[src/rtl/pix_pkg.sv]
// Shared definitions for the window scan controller: pixel width, default
// frame geometry and the scan state encoding.
package pix_pkg;

    localparam int PIX_W     = 5;
    localparam int IMG_W_DEF = 100;
    localparam int IMG_H_DEF = 100;

    typedef enum logic [2:0] {
        S_IDLE,
        S_CLEAR,
        S_FILL,
        S_RUN,
        S_FLUSH,
        S_DONE
    } scan_state_t;

endpackage

[src/rtl/window_scan_ctrl_if.sv]
// Control/handshake bundle between the column source, the window datapath
// and the scan controller.
interface window_scan_ctrl_if #(
    parameter int IMG_W = pix_pkg::IMG_W_DEF,
    parameter int IMG_H = pix_pkg::IMG_H_DEF
);

    localparam int CW = $clog2(IMG_W + 2);
    localparam int RW = (IMG_H > 1) ? $clog2(IMG_H) : 1;

    // A column transfers on every cycle where in_valid && in_ready, and that
    // transfer is reported as win_shift; in_valid need not be held and is
    // dropped while in_ready is low. out_valid is a one-cycle strobe with no
    // back-pressure.
    logic          start;
    logic          mode;
    logic          in_valid;
    logic          load_end;
    logic          in_ready;
    logic          win_shift;
    logic          win_clear;
    logic          dp_mode;
    logic          out_valid;
    logic [CW-1:0] col_idx;
    logic [RW-1:0] row_idx;
    logic          busy;
    logic          done;
    logic          len_err;
    pix_pkg::scan_state_t scan_state;

    modport master (
        output start, mode, in_valid, load_end,
        input  in_ready, win_shift, win_clear, dp_mode, out_valid,
               col_idx, row_idx, busy, done, len_err, scan_state
    );

    modport slave (
        input  start, mode, in_valid, load_end,
        output in_ready, win_shift, win_clear, dp_mode, out_valid,
               col_idx, row_idx, busy, done, len_err, scan_state
    );

endinterface

[src/rtl/valid_delay.sv]
// Fixed-latency result strobe: a DEPTH-deep shift register of accepted columns
// with an asynchronous active-low clear.
module valid_delay #(
    parameter int DEPTH = 1
) (
    input  logic clk,
    input  logic rst_n,
    input  logic din,
    output logic dout,
    output logic pending
);

    logic [DEPTH-1:0] sr;

    always_ff @(posedge clk or negedge rst_n) begin
        if (!rst_n) begin
            sr <= '0;
        end else begin
            sr[0] <= din;
            for (int i = 1; i < DEPTH; i++) sr[i] <= sr[i-1];
        end
    end

    assign dout = sr[DEPTH-1];

    // Strobes still travelling; the one in the output stage issues this cycle.
    always_comb begin
        pending = 1'b0;
        for (int i = 0; i < DEPTH - 1; i++) pending = pending | sr[i];
    end

endmodule

[src/rtl/window_scan_ctrl.sv]
// Band-by-band 3x3 window scan controller. Optional band-length checking is
// enabled by defining SCAN_LEN_CHECK_EN.
module window_scan_ctrl
    import pix_pkg::*;
#(
    parameter int IMG_W    = IMG_W_DEF,
    parameter int IMG_H    = IMG_H_DEF,
    parameter int PIPE_LAT = 1
) (
    input logic clk,
    input logic reset,
    window_scan_ctrl_if.slave bus
);

    localparam int CW = $clog2(IMG_W + 2);
    localparam int RW = (IMG_H > 1) ? $clog2(IMG_H) : 1;
    localparam logic [CW-1:0] COL_LAST = CW'(IMG_W + 1);
    localparam logic [RW-1:0] ROW_LAST = RW'(IMG_H - 1);

    scan_state_t   state, state_nx;
    logic [CW-1:0] col_cnt, res_cnt;
    logic [RW-1:0] row_cnt;
    logic          mode_q, busy_q;
    logic          accept, in_ready, win_clear, done, out_valid, pending;

    always_comb begin
        state_nx  = state;
        in_ready  = 1'b0;
        win_clear = 1'b0;
        done      = 1'b0;
        unique case (state)
            S_IDLE:  if (bus.start) state_nx = S_CLEAR;
            S_CLEAR: begin
                win_clear = 1'b1;
                state_nx  = S_FILL;
            end
            S_FILL: begin
                in_ready = 1'b1;
                if (bus.in_valid) begin
                    if (bus.load_end)            state_nx = S_FLUSH;
                    else if (col_cnt == CW'(1))  state_nx = S_RUN;
                end
            end
            S_RUN: begin
                in_ready = 1'b1;
                if (bus.in_valid && bus.load_end) state_nx = S_FLUSH;
            end
            S_FLUSH: if (!pending) state_nx = (row_cnt == ROW_LAST) ? S_DONE : S_CLEAR;
            S_DONE: begin
                done     = 1'b1;
                state_nx = S_IDLE;
            end
            default: state_nx = S_IDLE;
        endcase
    end

    assign accept = bus.in_valid & in_ready;

    // Column and result counters both saturate at the last padded column.
    always_ff @(posedge clk or negedge reset) begin
        if (!reset) begin
            state   <= S_IDLE;
            col_cnt <= '0;
            res_cnt <= '0;
            row_cnt <= '0;
            mode_q  <= 1'b0;
            busy_q  <= 1'b0;
        end else begin
            state <= state_nx;
            if (state == S_IDLE && bus.start) begin
                mode_q  <= bus.mode;
                row_cnt <= '0;
                busy_q  <= 1'b1;
            end
            if (state == S_DONE) busy_q <= 1'b0;
            if (state == S_FLUSH && !pending && row_cnt != ROW_LAST)
                row_cnt <= row_cnt + RW'(1);
            if (state == S_CLEAR) begin
                col_cnt <= '0;
                res_cnt <= '0;
            end else begin
                if (accept && col_cnt != COL_LAST)    col_cnt <= col_cnt + CW'(1);
                if (out_valid && res_cnt != COL_LAST) res_cnt <= res_cnt + CW'(1);
            end
        end
    end

    // The first two columns of a band only prime the window.
    valid_delay #(.DEPTH(PIPE_LAT)) u_valid_delay (
        .clk     (clk),
        .rst_n   (reset),
        .din     (accept && state == S_RUN),
        .dout    (out_valid),
        .pending (pending)
    );

`ifdef SCAN_LEN_CHECK_EN
    logic len_err_q, last_seen;

    always_ff @(posedge clk or negedge reset) begin
        if (!reset) begin
            len_err_q <= 1'b0;
            last_seen <= 1'b0;
        end else begin
            if (state == S_IDLE && bus.start)
                len_err_q <= 1'b0;
            else if (accept && ((bus.load_end && col_cnt != COL_LAST) || last_seen))
                len_err_q <= 1'b1;
            if (state == S_CLEAR)                 last_seen <= 1'b0;
            else if (accept && col_cnt == COL_LAST) last_seen <= 1'b1;
        end
    end

    assign bus.len_err = len_err_q;
`else
    assign bus.len_err = 1'b0;
`endif

    assign bus.in_ready   = in_ready;
    assign bus.win_shift  = accept;
    assign bus.win_clear  = win_clear;
    assign bus.dp_mode    = mode_q;
    assign bus.out_valid  = out_valid;
    assign bus.col_idx    = res_cnt;
    assign bus.row_idx    = row_cnt;
    assign bus.busy       = busy_q;
    assign bus.done       = done;
    assign bus.scan_state = state;

endmodule

[src/flat_wrapper.sv]
// flat-port wrapper written by rule: the top's interface ports become plain ports
module window_scan_ctrl_flat import pix_pkg::*;
#(
    parameter int IMG_W    = IMG_W_DEF,
    parameter int IMG_H    = IMG_H_DEF,
    parameter int PIPE_LAT = 1
)
  (clk, reset, bus_start, bus_mode, bus_in_valid, bus_load_end, bus_in_ready, bus_win_shift, bus_win_clear, bus_dp_mode, bus_out_valid, bus_col_idx, bus_row_idx, bus_busy, bus_done, bus_len_err, bus_scan_state);
  window_scan_ctrl_if #(.IMG_W(IMG_W), .IMG_H(IMG_H)) bus_i ();
  input logic clk;
  input logic reset;
  input wire logic [$bits(bus_i.start)-1:0] bus_start;
  input wire logic [$bits(bus_i.mode)-1:0] bus_mode;
  input wire logic [$bits(bus_i.in_valid)-1:0] bus_in_valid;
  input wire logic [$bits(bus_i.load_end)-1:0] bus_load_end;
  output wire logic [$bits(bus_i.in_ready)-1:0] bus_in_ready;
  output wire logic [$bits(bus_i.win_shift)-1:0] bus_win_shift;
  output wire logic [$bits(bus_i.win_clear)-1:0] bus_win_clear;
  output wire logic [$bits(bus_i.dp_mode)-1:0] bus_dp_mode;
  output wire logic [$bits(bus_i.out_valid)-1:0] bus_out_valid;
  output wire logic [$bits(bus_i.col_idx)-1:0] bus_col_idx;
  output wire logic [$bits(bus_i.row_idx)-1:0] bus_row_idx;
  output wire logic [$bits(bus_i.busy)-1:0] bus_busy;
  output wire logic [$bits(bus_i.done)-1:0] bus_done;
  output wire logic [$bits(bus_i.len_err)-1:0] bus_len_err;
  output wire logic [$bits(bus_i.scan_state)-1:0] bus_scan_state;
  assign bus_i.start = bus_start;
  assign bus_i.mode = bus_mode;
  assign bus_i.in_valid = bus_in_valid;
  assign bus_i.load_end = bus_load_end;
  assign bus_in_ready = bus_i.in_ready;
  assign bus_win_shift = bus_i.win_shift;
  assign bus_win_clear = bus_i.win_clear;
  assign bus_dp_mode = bus_i.dp_mode;
  assign bus_out_valid = bus_i.out_valid;
  assign bus_col_idx = bus_i.col_idx;
  assign bus_row_idx = bus_i.row_idx;
  assign bus_busy = bus_i.busy;
  assign bus_done = bus_i.done;
  assign bus_len_err = bus_i.len_err;
  assign bus_scan_state = bus_i.scan_state;
  window_scan_ctrl #(.IMG_W(IMG_W), .IMG_H(IMG_H), .PIPE_LAT(PIPE_LAT)) u_core (.clk(clk), .reset(reset), .bus(bus_i));
endmodule
[config.mk]
export PLATFORM = asap7
export DESIGN_NAME = window_scan_ctrl_flat
export DESIGN_NICKNAME = d
export VERILOG_FILES = /design/src/rtl/pix_pkg.sv /design/src/rtl/window_scan_ctrl_if.sv /design/src/rtl/valid_delay.sv /design/src/rtl/window_scan_ctrl.sv /design/src/flat_wrapper.sv
export SDC_FILE = /design/constraint.sdc
export NUM_CORES = 1
export LEC_CHECK = 0
export ABC_AREA = 1
export CAP_MARGIN = 20
export CELL_PAD_IN_SITES_DETAIL_PLACEMENT = 1
export CELL_PAD_IN_SITES_GLOBAL_PLACEMENT = 2
export CORE_MARGIN = 1
export CORE_UTILIZATION = 41
export CORNER = BC
export DETAILED_ROUTE_END_ITERATION = 10
export DONT_BUFFER_PORTS = 1
export GPL_TIMING_DRIVEN = 0
export MAX_ROUTING_LAYER = M5
export PLACE_DENSITY = 0.89
export SLEW_MARGIN = 20
export SYNTH_ARGS = -nofsm -noshare
export SYNTH_HDL_FRONTEND = slang
export SYNTH_SLANG_ARGS = --single-unit
[constraint.sdc]
# times in ps, capacitances in fF
create_clock -name clk -period 240 [get_ports clk]
set_input_delay 24 -clock clk [delete_from_list [all_inputs] [get_ports clk]]
set_output_delay 24 -clock clk [all_outputs]
set_load 0.5 [all_outputs]
Word-level counts from Yosys, hierarchy flattened
Index checks and enable logic that the tools add are counted.
Widths: inputs -> output; s select.
Word-level totals
  register bits after elaboration: 27
  memories kept: 0
  bits in read-only memories: 0
  word-level logic and storage cells: 56
  memory bits (writable): 0
  latch bits: 0
Operators by class
  bitwise logic cells: 1
  equal/unequal tests: 14
  $lt $le $gt $ge: 0
  shift-type cells: 0
  add/sub/neg operators: 3
  multiplexer cells: 18
  reductions and logical operators: 13
  multiply operators: 0
  div/mod/pow operators: 0
Operators by type and width (number)
  $mux 7: 6
  $add 7x1->7 const B: 3
  $ne 7x7->1 const B: 3
  $mux 3: 6
  $pmux 3 s5: 1
  $reduce_bool 2->1: 4
  $eq 7x1->1 const B: 1
  $eq 7x7->1 const B: 1
  $eq 3x2->1 const B: 2
  $eq 3x3->1 const B: 2
  $logic_and 1x1->1: 6
  $mux 1: 5
  $ne 2x2->1 const B: 2
  $reduce_and 4->1: 1
  $eq 3x1->1 const B: 1
  $logic_not 3->1: 1
  $ne 3x2->1 const B: 1
  $ne 2x1->1 const B: 1
  $reduce_or 2->1: 1
  $and 1x1->1: 1

Longest topological paths before layout
Gate-level depths: netlist of run 1.
  depth in word-level cells: 7
  depth in mapped cells: 7

Hierarchy
From an unflattened synthesis of run 1, not the netlist that was laid out.
Unflattened totals
  cells, all modules: 210
  area total of the unflattened synthesis: 26.886 sq um
By module, submodules not included
  window_scan_ctrl: cells an instance 205, instances 1, area each 26.273 sq um
  valid_delay: cells an instance 5, instances 1, area each 0.612 sq um

Least setup slack after synthesis of run 1
No wires, ideal clock.
  path kind: register to register
  from: register u_core.state[1], in the netlist u_core.bus.scan_state[1]
  to: register u_core.col_cnt[6]
  setup time: 15.0 ps
  arrival time: 162.6 ps
  cell stages (with the launch flop): 7
  path slack: 62.4 ps
  path through: DFFASRHQNx1 -> INVx5 -> AND3x4 -> BUFx6f -> OAI21x1 -> AND2x4 -> OAI21x1
Between the ends
  cells in the longest elaborated chain, start to end: 6
  elaborated cells on any way between the ends: 9
  those cells by class: eq/ne (3); mux (2); bitwise (1); reduce/logical (3)
Ends and longest elaborated chain
  start: declaration: line window_scan_ctrl.sv:20  | scan_state_t state, state_nx;
  start signal: assignment: line window_scan_ctrl.sv:69  | state <= state_nx;
  $eq 3x2->1: line window_scan_ctrl.sv:31  | unique case (state)
  $reduce_or 2->1 (no line) *
  $mux 1 *: line window_scan_ctrl.sv:31
  $and 1x1->1 *: line window_scan_ctrl.sv:57  | assign accept = bus.in_valid & in_ready;
  net bus_win_shift: line flat_wrapper.sv:17  | output wire logic [$bits(bus_i.win_shift)-1:0] bus_win_shift;
  $logic_and 1x1->1 *: line window_scan_ctrl.sv:82  | if (accept && col_cnt != COL_LAST) col_cnt <= col_cnt + CW'(1);
  $reduce_bool 2->1 (no line) *
  end signal: assignment: line window_scan_ctrl.sv:82
  end: declaration: line window_scan_ctrl.sv:21  | logic [CW-1:0] col_cnt, res_cnt;
Mark *: on every way through the listed nets, which the timed path passes. The rest lies on a longest branch.
A chain may end at the register's enable or synchronous reset.

Worst setup path after layout of run 1
Same ends and word-level chain as after synthesis.

==> results of run 1 <==
==> synthesized netlist by cell type, drive strengths merged <==
| cell type | count | area, um^2 |
|---|---|---|
| AND2 | 3 | 0.321 |
| AND3 | 12 | 1.17 |
| AND4 | 1 | 0.102 |
| AO21 | 5 | 0.437 |
| AOI21 | 9 | 1.05 |
| AOI211 | 1 | 0.175 |
| AOI22 | 1 | 0.146 |
| BUF | 6 | 0.598 |
| DFFASRHQN | 27 | 10.2 |
| INV | 37 | 1.76 |
| NAND2 | 25 | 2.25 |
| NAND3 | 6 | 0.962 |
| NOR2 | 24 | 2.16 |
| NOR3 | 3 | 0.481 |
| OA21 | 4 | 0.408 |
| OAI21 | 18 | 2.10 |
| OAI22 | 4 | 0.583 |
| OR3 | 1 | 0.0875 |
| OR4 | 1 | 0.117 |
| TIEHI | 1 | 0.0437 |
| TIELO | 1 | 0.0437 |
| XNOR2 | 1 | 0.160 |
| XOR2 | 3 | 0.481 |
==> worst max path at each step <==
stage	startpoint	endpoint	slack, ps	cells past startpoint
global placement	u_core.bus.scan_state[1]	u_core.col_cnt[4]	50	6
detailed placement	u_core.bus.scan_state[1]	u_core.col_cnt[4]	48	6
CTS	u_core.bus.scan_state[1]	u_core.col_cnt[4]	41	6
global route	u_core.bus.scan_state[1]	u_core.col_cnt[6]	34	6
floorplan	u_core.bus.scan_state[1]	u_core.col_cnt[6]	62	6
finish	u_core.bus.scan_state[1]	u_core.col_cnt[6]	41	6
==> area by class of cell <==
class | instances | area [um^2] | area share
Buffer | 6 | 0.598 | 0.0202
Clock buffer | 3 | 0.219 | 0.00737
Clock inverter | 1 | 0.0875 | 0.00295
Inverter | 37 | 1.76 | 0.0595
Multi-Input combinational cell | 122 | 13.2 | 0.444
Sequential cell | 27 | 10.2 | 0.345
Tap cell | 58 | 1.69 | 0.0570
Tie cell | 28 | 1.22 | 0.0413
Timing Repair Buffer | 9 | 0.656 | 0.0221
==> routing by layer <==
metal | vias to the layer above | wire [um] | global-route usage
M5 | 0 | 20 | 0.0237
M2 | 970 | 177 | 0.138
M7 | - | 0 | -
M4 | 19 | 41 | 0.0186
M3 | 78 | 233 | 0.123
M1 | 660 | - | -
M6 | 0 | 0 | -
==> worst max-delay path: stages (launching register included) <==
cell         delay [ps]
DFFASRHQNx1          71
INVx5                12
AND3x4               20
BUFx6f               12
OAI21x1              29
AND2x4               28
OAI21x1               9
==> power groups by stage <==
| stage | clock network, W | registers, W | logic [W] |
|---|---|---|---|
| after global placement | 0 | 0.000258 | 0.000385 |
| final | 0.0000768 | 0.000254 | 0.000402 |
| after detailed placement | 0 | 0.000259 | 0.000389 |
| after floorplan | 0 | 0.000251 | 0.000355 |
| after global routing | 0.0000817 | 0.000258 | 0.000425 |
| after CTS | 0.0000789 | 0.000255 | 0.000406 |
==> kinds of logic after synthesis <==
logic type,after synthesis,share of synthesized area
simple gates,76,0.295
buf+inv,43,0.0913
compound gates,42,0.189
flops,27,0.396
xor+xnor,4,0.0248
other cells,2,0.00338
==> through the flow <==
| step | worst slack (ps) | power (W) |
|---|---|---|
| global route | 34.0 | 0.000766 |
| CTS | 40.7 | 0.000740 |
| global placement | 49.8 | 0.000644 |
| detailed placement | 48.0 | 0.000648 |
| floorplan | 62.4 | 0.000607 |
| finish | 41.0 | 0.000734 |
==> state kept, by name (all words and copies together), names as in the netlist <==
| register | flops |
|---|---|
| u_core.bus.col_idx | 7 |
| u_core.bus.row_idx | 7 |
| u_core.col_cnt | 7 |
| u_core.bus.scan_state | 3 |
| u_core.bus.busy | 1 |
| u_core.bus.dp_mode | 1 |
| u_core.u_valid_delay.dout | 1 |
==> flow_summary_export.csv, run 1 <==
group,metric,value,unit
run_status,status,"finished, final reports clean",
setup_path,reg2reg_slack,41,ps
clock_tree,cts_hold_buf,9,
clock_tree,postCtsSetupBuffers,0,
sta,hold_viol,0,
pwr,power_frac_seq,0.347,
min_path,hold_depth,4,
finish,fin_nets,240,
sta,clock_skew,4.46,ps
pwr,p_int,0.000370,W
pwr,p_sw_frac,0.495,
finish,stdcell_count,291,
routing,routedWlPerCell,1.62,um
clock_tree,ctsResizeCount,0,
setup_path,cp.arrival,224,ps
sta,finalCritPeriodShare,0.829,
synth,synth_warnings,1,
clock_tree,cts_sinks,27,
placed_design,hpwl,361,um
pwr,switchingPower,0.000364,W
setup_path,cp_max_fo,9,
die,num_rows,29,
synth,synthCells,194,
synth,ys_types,33,
placed_design,port_buffers,0,
sta,max-slew-margin-rel,0.722,
min_path,hold_start,"bus_load_end",
finish,area_growth,14.7,%
routing,firstDrtPassIters,3,
min_path,hp-class,"input port to register",
global_routing,grt_pass1_vias,1636,
routing,vias,1727,
sta,fmax,5.02,GHz
finish,final_cell_mix,"33 x INVx1, 27 x DFFASRHQNx1, 27 x TIEHIx1, 24 x NAND2x1, 23 x NOR2x1",
clock_tree,cts_tree,"built",
finish,stdcell_area,29.7,um^2
placed_design,place.gp.congestion,0.533,
synth,synth_area,25.9,um^2
pwr,power_leakage,13.6,nW
die,core,61.7,um^2
routing,drtAntennaViolNets,0,
setup_path,reg2reg_depth,6,
setup_path,crit_path_end_kind,"register",
sta,rsz0062_at_grt,"false",
synth,seq_area_frac_synth,0.396,
setup_path,r2r-start,"u_core.bus.scan_state[1]",
setup_path,cp-start-kind,"register",
sta,finalSetupTns,0,ps
clock_tree,cts_buffers,3,
clock_tree,clock_latency,39,ps
die,fp.dieArea,98.8,um^2
synth,ys_ff_latch,27,
synth,synth_area_per_cell,0.133,um^2
sta,min_period,199,ps
placed_design,dp.cells,278,
finish,fin_util,0.480,
sta,finalSetupViolations,0,
finish,diodes,0,
pwr,pwr-share-comb,0.549,
clock_tree,clk_path_buf_depth,2,
die,io-pin-count,31,
clock_tree,root_buffer,"BUFx2",
die,die-width,9.94,um
sta,worst_pin_slew,88.9,ps
global_routing,grt.overflow.total,0,
global_routing,grt_pass1_wl,783,um
clock_tree,path_clk_slew,37,ps
finish,final_common_cell,"INVx1",
min_path,min_to,"u_core.bus.scan_state[1]",
die,die_h,9.94,um
setup_path,worstReg2RegEnd,"u_core.col_cnt[6]",
sta,hold-worst-slack,2.39,ps
global_routing,grt_usage,0.0807,
routing,wl,472,um
setup_path,cp.required,265,ps
sta,slew_viol_final,0,
routing,drtIter0Drc,50,
clock_tree,htree_num_levels,1,
global_routing,grt_max_degree,28,
finish,drive_gt1_frac,0.163,
flow_run,drv_cap,0,
pwr,clockPowerShare,0.105,
setup_path,path_class,"register to register",
pwr,irDropWorstVdd,5.09,mV
placed_design,placedInstanceArea,28.7,um^2
finish,fillers,426,
routing,remaining_drc_errors,0,
routing,vias_per_cell,5.93,
die,initial_core_util,0.419,
pwr,p_per_area,24700,nW/um^2
No activity file was read; power rests on OpenSTA's default activity.
==> run 2: changes to the inputs <==
--- a/config.mk
+++ b/config.mk
@@ -10,13 +10,13 @@
 export CELL_PAD_IN_SITES_DETAIL_PLACEMENT = 1
 export CELL_PAD_IN_SITES_GLOBAL_PLACEMENT = 2
 export CORE_MARGIN = 1
-export CORE_UTILIZATION = 41
+export CORE_UTILIZATION = 37
 export CORNER = BC
 export DETAILED_ROUTE_END_ITERATION = 10
 export DONT_BUFFER_PORTS = 1
 export GPL_TIMING_DRIVEN = 0
 export MAX_ROUTING_LAYER = M5
-export PLACE_DENSITY = 0.89
+export PLACE_DENSITY = 0.85
 export SLEW_MARGIN = 20
 export SYNTH_ARGS = -nofsm -noshare
 export SYNTH_HDL_FRONTEND = slang
==> constraint.sdc (replaced) <==
# times in ps, capacitances in fF
create_clock -name clk -period 165 [get_ports clk]
set_input_delay 16.5 -clock clk [delete_from_list [all_inputs] [get_ports clk]]
set_output_delay 16.5 -clock clk [all_outputs]
set_load 0.5 [all_outputs]
==> flow_summary_export.csv, run 2 (synthesized netlist as in run 1, its figures left out) <==
group,metric,value,unit
setup_path,worstReg2RegEnd,"u_core.col_cnt[1]",
die,fp.dieArea,107,um^2
setup_path,reg2reg_slack,-5,ps
sta,worst_pin_slew,70.8,ps
setup_path,cp.required,191,ps
pwr,total_power,0.00124,W
setup_path,cp_max_fo,7,
routing,vias_per_cell,5.69,
clock_tree,cts_tree,"built",
finish,drive_gt1_frac,0.271,
min_path,hp-class,"input port to async pin",
clock_tree,clock_latency,39,ps
routing,remaining_drc_errors,0,
routing,drtIter0Drc,21,
sta,slew_viol_final,0,
setup_path,path_class,"register to register",
finish,final_common_cell,"INVx1",
global_routing,grt_pass1_wl,810,um
global_routing,grt_usage,0.0750,
sta,clock_skew,4.23,ps
die,num_rows,30,
die,initial_core_util,0.384,
die,core,67.4,um^2
setup_path,reg2reg_depth,8,
die,io-pin-count,31,
sta,hold-worst-slack,2.41,ps
sta,max-slew-margin-rel,0.779,
routing,wl,490,um
setup_path,cp-startpoint,"u_core.bus.scan_state[1]",
routing,m2_length,197,um
routing,m4_length,28,um
finish,area_growth,26.7,%
flow_run,drv_cap,0,
clock_tree,cts_sinks,27,
routing,dr_wl_m3,244,um
clock_tree,htree_num_levels,1,
die,die-width,10.4,um
placed_design,port_buffers,0,
routing,firstDrtPassIters,2,
pwr,p_per_area,37800,nW/um^2
finish,ff_latch_area,10.2,um^2
sta,rsz0062_at_grt,"true",
clock_tree,root_buffer,"BUFx2",
finish,fin_nets,265,
routing,vias,1811,
setup_path,cp.arrival,196,ps
clock_tree,clk_path_buf_depth,2,
sta,setup_slack,-5.24,ps
setup_path,cp-start-kind,"register",
finish,diodes,0,
run_status,violations,"setup timing",
sta,fmax,5.87,GHz
routing,routedWlPerCell,1.54,um
finish,final_cell_mix,"31 x INVx1, 27 x DFFASRHQNx1, 27 x TIEHIx1, 23 x NAND2x1, 21 x NOR2x1",
run_status,status,"finished with violations",
sta,hold_viol,0,
placed_design,hpwl,359,um
sta,finalSetupViolations,6,
clock_tree,path_clk_slew,36,ps
clock_tree,cts_buffers,3,
setup_path,crit_path_end_kind,"register",
global_routing,grt_max_degree,22,
die,die_h,10.4,um
global_routing,grt_pass1_vias,1771,
finish,fillers,466,
routing,drtAntennaViolNets,0,
setup_path,r2r-start,"u_core.bus.scan_state[1]",
pwr,power_leakage,17.3,nW
finish,multi_input_area,13.5,um^2
routing,highest_layer,"M5",
global_routing,grt.overflow.total,0,
placed_design,place.gp.congestion,0.547,
sta,min_period,170,ps
sta,finalCritPeriodShare,1.03,
pwr,irDropWorstVdd,10.7,mV
## run 2: how the worst max path moves through the flow
| stage | end | cells past startpoint |
|---|---|---|
| 2_1_floorplan | u_core.col_cnt[6] | 6 |
| 3_3_place_gp | u_core.col_cnt[4] | 6 |
| 3_5_place_dp | u_core.col_cnt[4] | 6 |
| 4_1_cts | u_core.col_cnt[1] | 8 |
| 5_1_grt | u_core.col_cnt[1] | 8 |
| 6_report | u_core.col_cnt[1] | 8 |
## run 2: per-stage QoR
| stage | util | worst slack, ps | TNS [ps] | std cells | area, um^2 |
|---|---|---|---|---|---|
| 2_1_floorplan | - | -10.9 | -67.1 | 220 | 27.0 |
| 3_3_place_gp | 0.427 | -24.1 | -260 | 280 | 28.8 |
| 3_5_place_dp | 0.427 | -26.2 | -293 | 280 | 28.8 |
| 4_1_cts | 0.474 | -5.50 | -38.9 | 311 | 31.9 |
| 5_1_grt | 0.487 | -10.8 | -79.6 | 318 | 32.8 |
| 6_report | 0.487 | -5.24 | -25.3 | 318 | 32.8 |
## run 2: cell type report
| cell class | count | share of cell area |
|---|---|---|
| buffer | 6 | 0.0236 |
| tap | 60 | 0.0534 |
| clock buffer | 4 | 0.0138 |
| inverter | 37 | 0.0565 |
| sequential | 27 | 0.312 |
| timing repair buffer | 34 | 0.0916 |
| tie | 28 | 0.0374 |
| multi-input combinational | 122 | 0.411 |
## run 2: worst max-delay path, cell delays in order (launching register included)
cell and delay (ps):
DFFASRHQNx1 48, BUFx6f 17, INVx5 6, AND3x4 18, BUFx6f 12, OAI21x1 21
NOR2x2 14, NOR2x1 9, NOR2x1 8
## run 2: where the power goes
part	switching (W)	leakage, nW	internal (W)
clock	0.0000791	0.359	0.0000665
sequential	0.0000667	2.82	0.000273
combinational	0.000416	14.2	0.000337
total	0.000562	17.3	0.000677
## run 2: layer usage
metal	vias up	track usage
M7	-	-
M2	1028	0.123
M6	0	-
M1	710	-
M3	52	0.119
M4	21	0.0175
M5	0	0.0205
## run 2: timing repair
| item | CTS | global route |
|---|---|---|
| hold endpoints to repair | 35 | 0 |
| gates resized for setup | 8 | 6 |
| endpoints found under the setup margin | 22 | 18 |
| pin swaps | 4 | 5 |
| setup buffers | 13 | 7 |
| hold buffers | 14 | 0 |
==> run 3: changes to the inputs <==
--- a/config.mk
+++ b/config.mk
@@ -7,16 +7,14 @@
 export LEC_CHECK = 0
 export ABC_AREA = 1
 export CAP_MARGIN = 20
-export CELL_PAD_IN_SITES_DETAIL_PLACEMENT = 1
-export CELL_PAD_IN_SITES_GLOBAL_PLACEMENT = 2
 export CORE_MARGIN = 1
-export CORE_UTILIZATION = 37
+export CORE_UTILIZATION = 55
 export CORNER = BC
 export DETAILED_ROUTE_END_ITERATION = 10
 export DONT_BUFFER_PORTS = 1
 export GPL_TIMING_DRIVEN = 0
 export MAX_ROUTING_LAYER = M5
-export PLACE_DENSITY = 0.85
+export PLACE_DENSITY = 0.84
 export SLEW_MARGIN = 20
 export SYNTH_ARGS = -nofsm -noshare
 export SYNTH_HDL_FRONTEND = slang
==> flow_summary_export.csv, run 3 (synthesized netlist as in run 1, its figures left out) <==
group,metric,value,unit
finish,diodes,0,
die,num_rows,25,
routing,firstDrtPassIters,2,
setup_path,critical_path.top_delay_family,"flip-flops",
run_status,violations,"setup timing",
routing,vias_per_cell,5.82,
clock_tree,cts_buffers,3,
setup_path,reg2reg_slack,-10,ps
sta,fmax,5.73,GHz
sta,worst_pin_slew,84.5,ps
setup_path,worstReg2RegEnd,"u_core.col_cnt[1]",
finish,fin_nets,260,
routing,drtAntennaViolNets,0,
sta,hold_viol,0,
die,core,45.9,um^2
global_routing,grt_pass1_wl,744,um
sta,min_period,175,ps
sta,finalSetupTns,-63.1,ps
clock_tree,root_buffer,"BUFx2",
setup_path,r2r-start,"u_core.bus.scan_state[1]",
routing,drtIter0Drc,40,
setup_path,cp_max_fo,8,
die,die-width,8.86,um
sta,max-slew-margin-rel,0.736,
clock_tree,htree_num_levels,1,
finish,final_cell_mix,"31 x INVx1, 27 x DFFASRHQNx1, 27 x TIEHIx1, 23 x NAND2x1, 22 x NOR2x1",
sta,finalCritPeriodShare,1.06,
clock_tree,cts_sinks,27,
pwr,irDropWorstVdd,7.36,mV
global_routing,grt.overflow.total,0,
min_path,hold_depth,4,
min_path,hp-class,"input port to register",
sta,slew_viol_final,0,
global_routing,grt_max_degree,28,
clock_tree,clock_latency,40,ps
die,die_h,8.86,um
global_routing,grt_usage,0.0963,
routing,wl,454,um
finish,area_growth,23.6,%
die,fp.dieArea,78.4,um^2
routing,routedWlPerCell,1.50,um
setup_path,path_depth,3,
placed_design,dp.cells,270,
setup_path,reg2reg_depth,9,
placed_design,hpwl,322,um
sta,rsz0062_at_grt,"true",
setup_path,cp_slowest_cell,"DFFASRHQNx1",
pwr,power_leakage,16.7,nW
clock_tree,cts_tree,"built",
placed_design,place.gp.congestion,0.588,
finish,drive_gt1_frac,0.249,
finish,stdcell_count,303,
setup_path,cp-start-kind,"register",
routing,remaining_drc_errors,0,
die,initial_core_util,0.563,
finish,final_common_cell,"INVx1",
global_routing,use_m3,0.156,
setup_path,crit_path_end_kind,"output pin",
setup_path,cp_num_buf_inv,2,
global_routing,grtUsagem2,0.149,
pwr,p_per_area,38300,nW/um^2
global_routing,busiest_layer,"M3",
global_routing,grt_pass1_vias,1690,
run_status,status,"finished with violations",
setup_path,crit_chain,"INVx4 -> AND3x1 -> BUFx6f",
setup_path,cp.required,149,ps
finish,fin_util,0.696,
sta,clock_skew,4.61,ps
global_routing,use_m4,0.0280,
clock_tree,path_clk_slew,37,ps
clock_tree,clk_path_buf_depth,2,
sta,setup_slack,-9.64,ps
min_path,min_to,"u_core.bus.scan_state[0]",
die,io-pin-count,31,
flow_run,drv_cap,0,
min_path,hold_start,"bus_load_end",
setup_path,slowest_delay,61,ps
sta,finalSetupViolations,12,
routing,vias,1763,
placed_design,port_buffers,0,
setup_path,path_class,"register to output pin",
setup_path,cp.arrival,158,ps
run 3: cell count changes in the layout (fill, tap and decap cells not counted), sizes merged:
cell / delta
BUF: -6
INV: +1
run 3: how the worst max path moves through the flow:
stage / endpoint / slack, ps / start
finish: bus_win_clear / -10 / u_core.bus.scan_state[0]
global route: u_core.col_cnt[1] / -15 / u_core.bus.scan_state[1]
CTS: bus_win_clear / -8 / u_core.bus.scan_state[0]
detailed placement: u_core.col_cnt[6] / -22 / u_core.bus.scan_state[1]
global placement: u_core.col_cnt[4] / -21 / u_core.bus.scan_state[1]
floorplan: u_core.col_cnt[6] / -11 / u_core.bus.scan_state[1]
run 3: layer usage:
layer	wire, um	vias up
M7	0	-
M6	0	0
M5	20	0
M4	48	21
M3	228	99
M2	156	943
M1	-	700
run 3: metrics by stage:
step | total power, W | hold WS, ps | setup WS, ps | cell area (um^2)
floorplan | 0.000883 | -0.403 | -10.9 | 27.0
global route | 0.00127 | 3.59 | -15.0 | 32.0
finish | 0.00122 | 4.47 | -9.64 | 32.0
CTS | 0.00118 | 4.26 | -7.58 | 31.3
detailed placement | 0.000937 | 0.0896 | -21.9 | 28.5
global placement | 0.000929 | 0.123 | -21.2 | 28.5
run 3: layout make-up:
| class | instances | area (um^2) |
|---|---|---|
| Buffer | 6 | 0.656 |
| Clock buffer | 3 | 0.219 |
| Clock inverter | 1 | 0.102 |
| Fill cell | 231 | 14.0 |
| Inverter | 37 | 1.82 |
| Multi-Input combinational cell | 122 | 13.4 |
| Sequential cell | 27 | 10.2 |
| Tap cell | 50 | 1.46 |
| Tie cell | 28 | 1.22 |
| Timing Repair Buffer | 29 | 2.83 |
run 3: power breakdown:
| part | switching (W) | total (W) | internal, W |
|---|---|---|---|
| combinational | 0.000421 | 0.000772 | 0.000351 |
| sequential | 0.0000648 | 0.000338 | 0.000273 |
| clock | 0.0000824 | 0.000113 | 0.0000310 |
| total | 0.000568 | 0.00122 | 0.000655 |
run 3: timing repair:
item                                    4_1_cts  5_1_grt
setup buffers                                12        4
resized for setup                             3       11
gates cloned                                  1        0
hold buffers                                 12        0
hold endpoints to repair                     33        0
pin swaps                                     3        5
endpoints found under the setup margin       20       22
run 3: worst min-delay path: stages:
cell and delay, ps:
BUFx2 13, AO21x1 13, BUFx2 12, OAI21x1 5
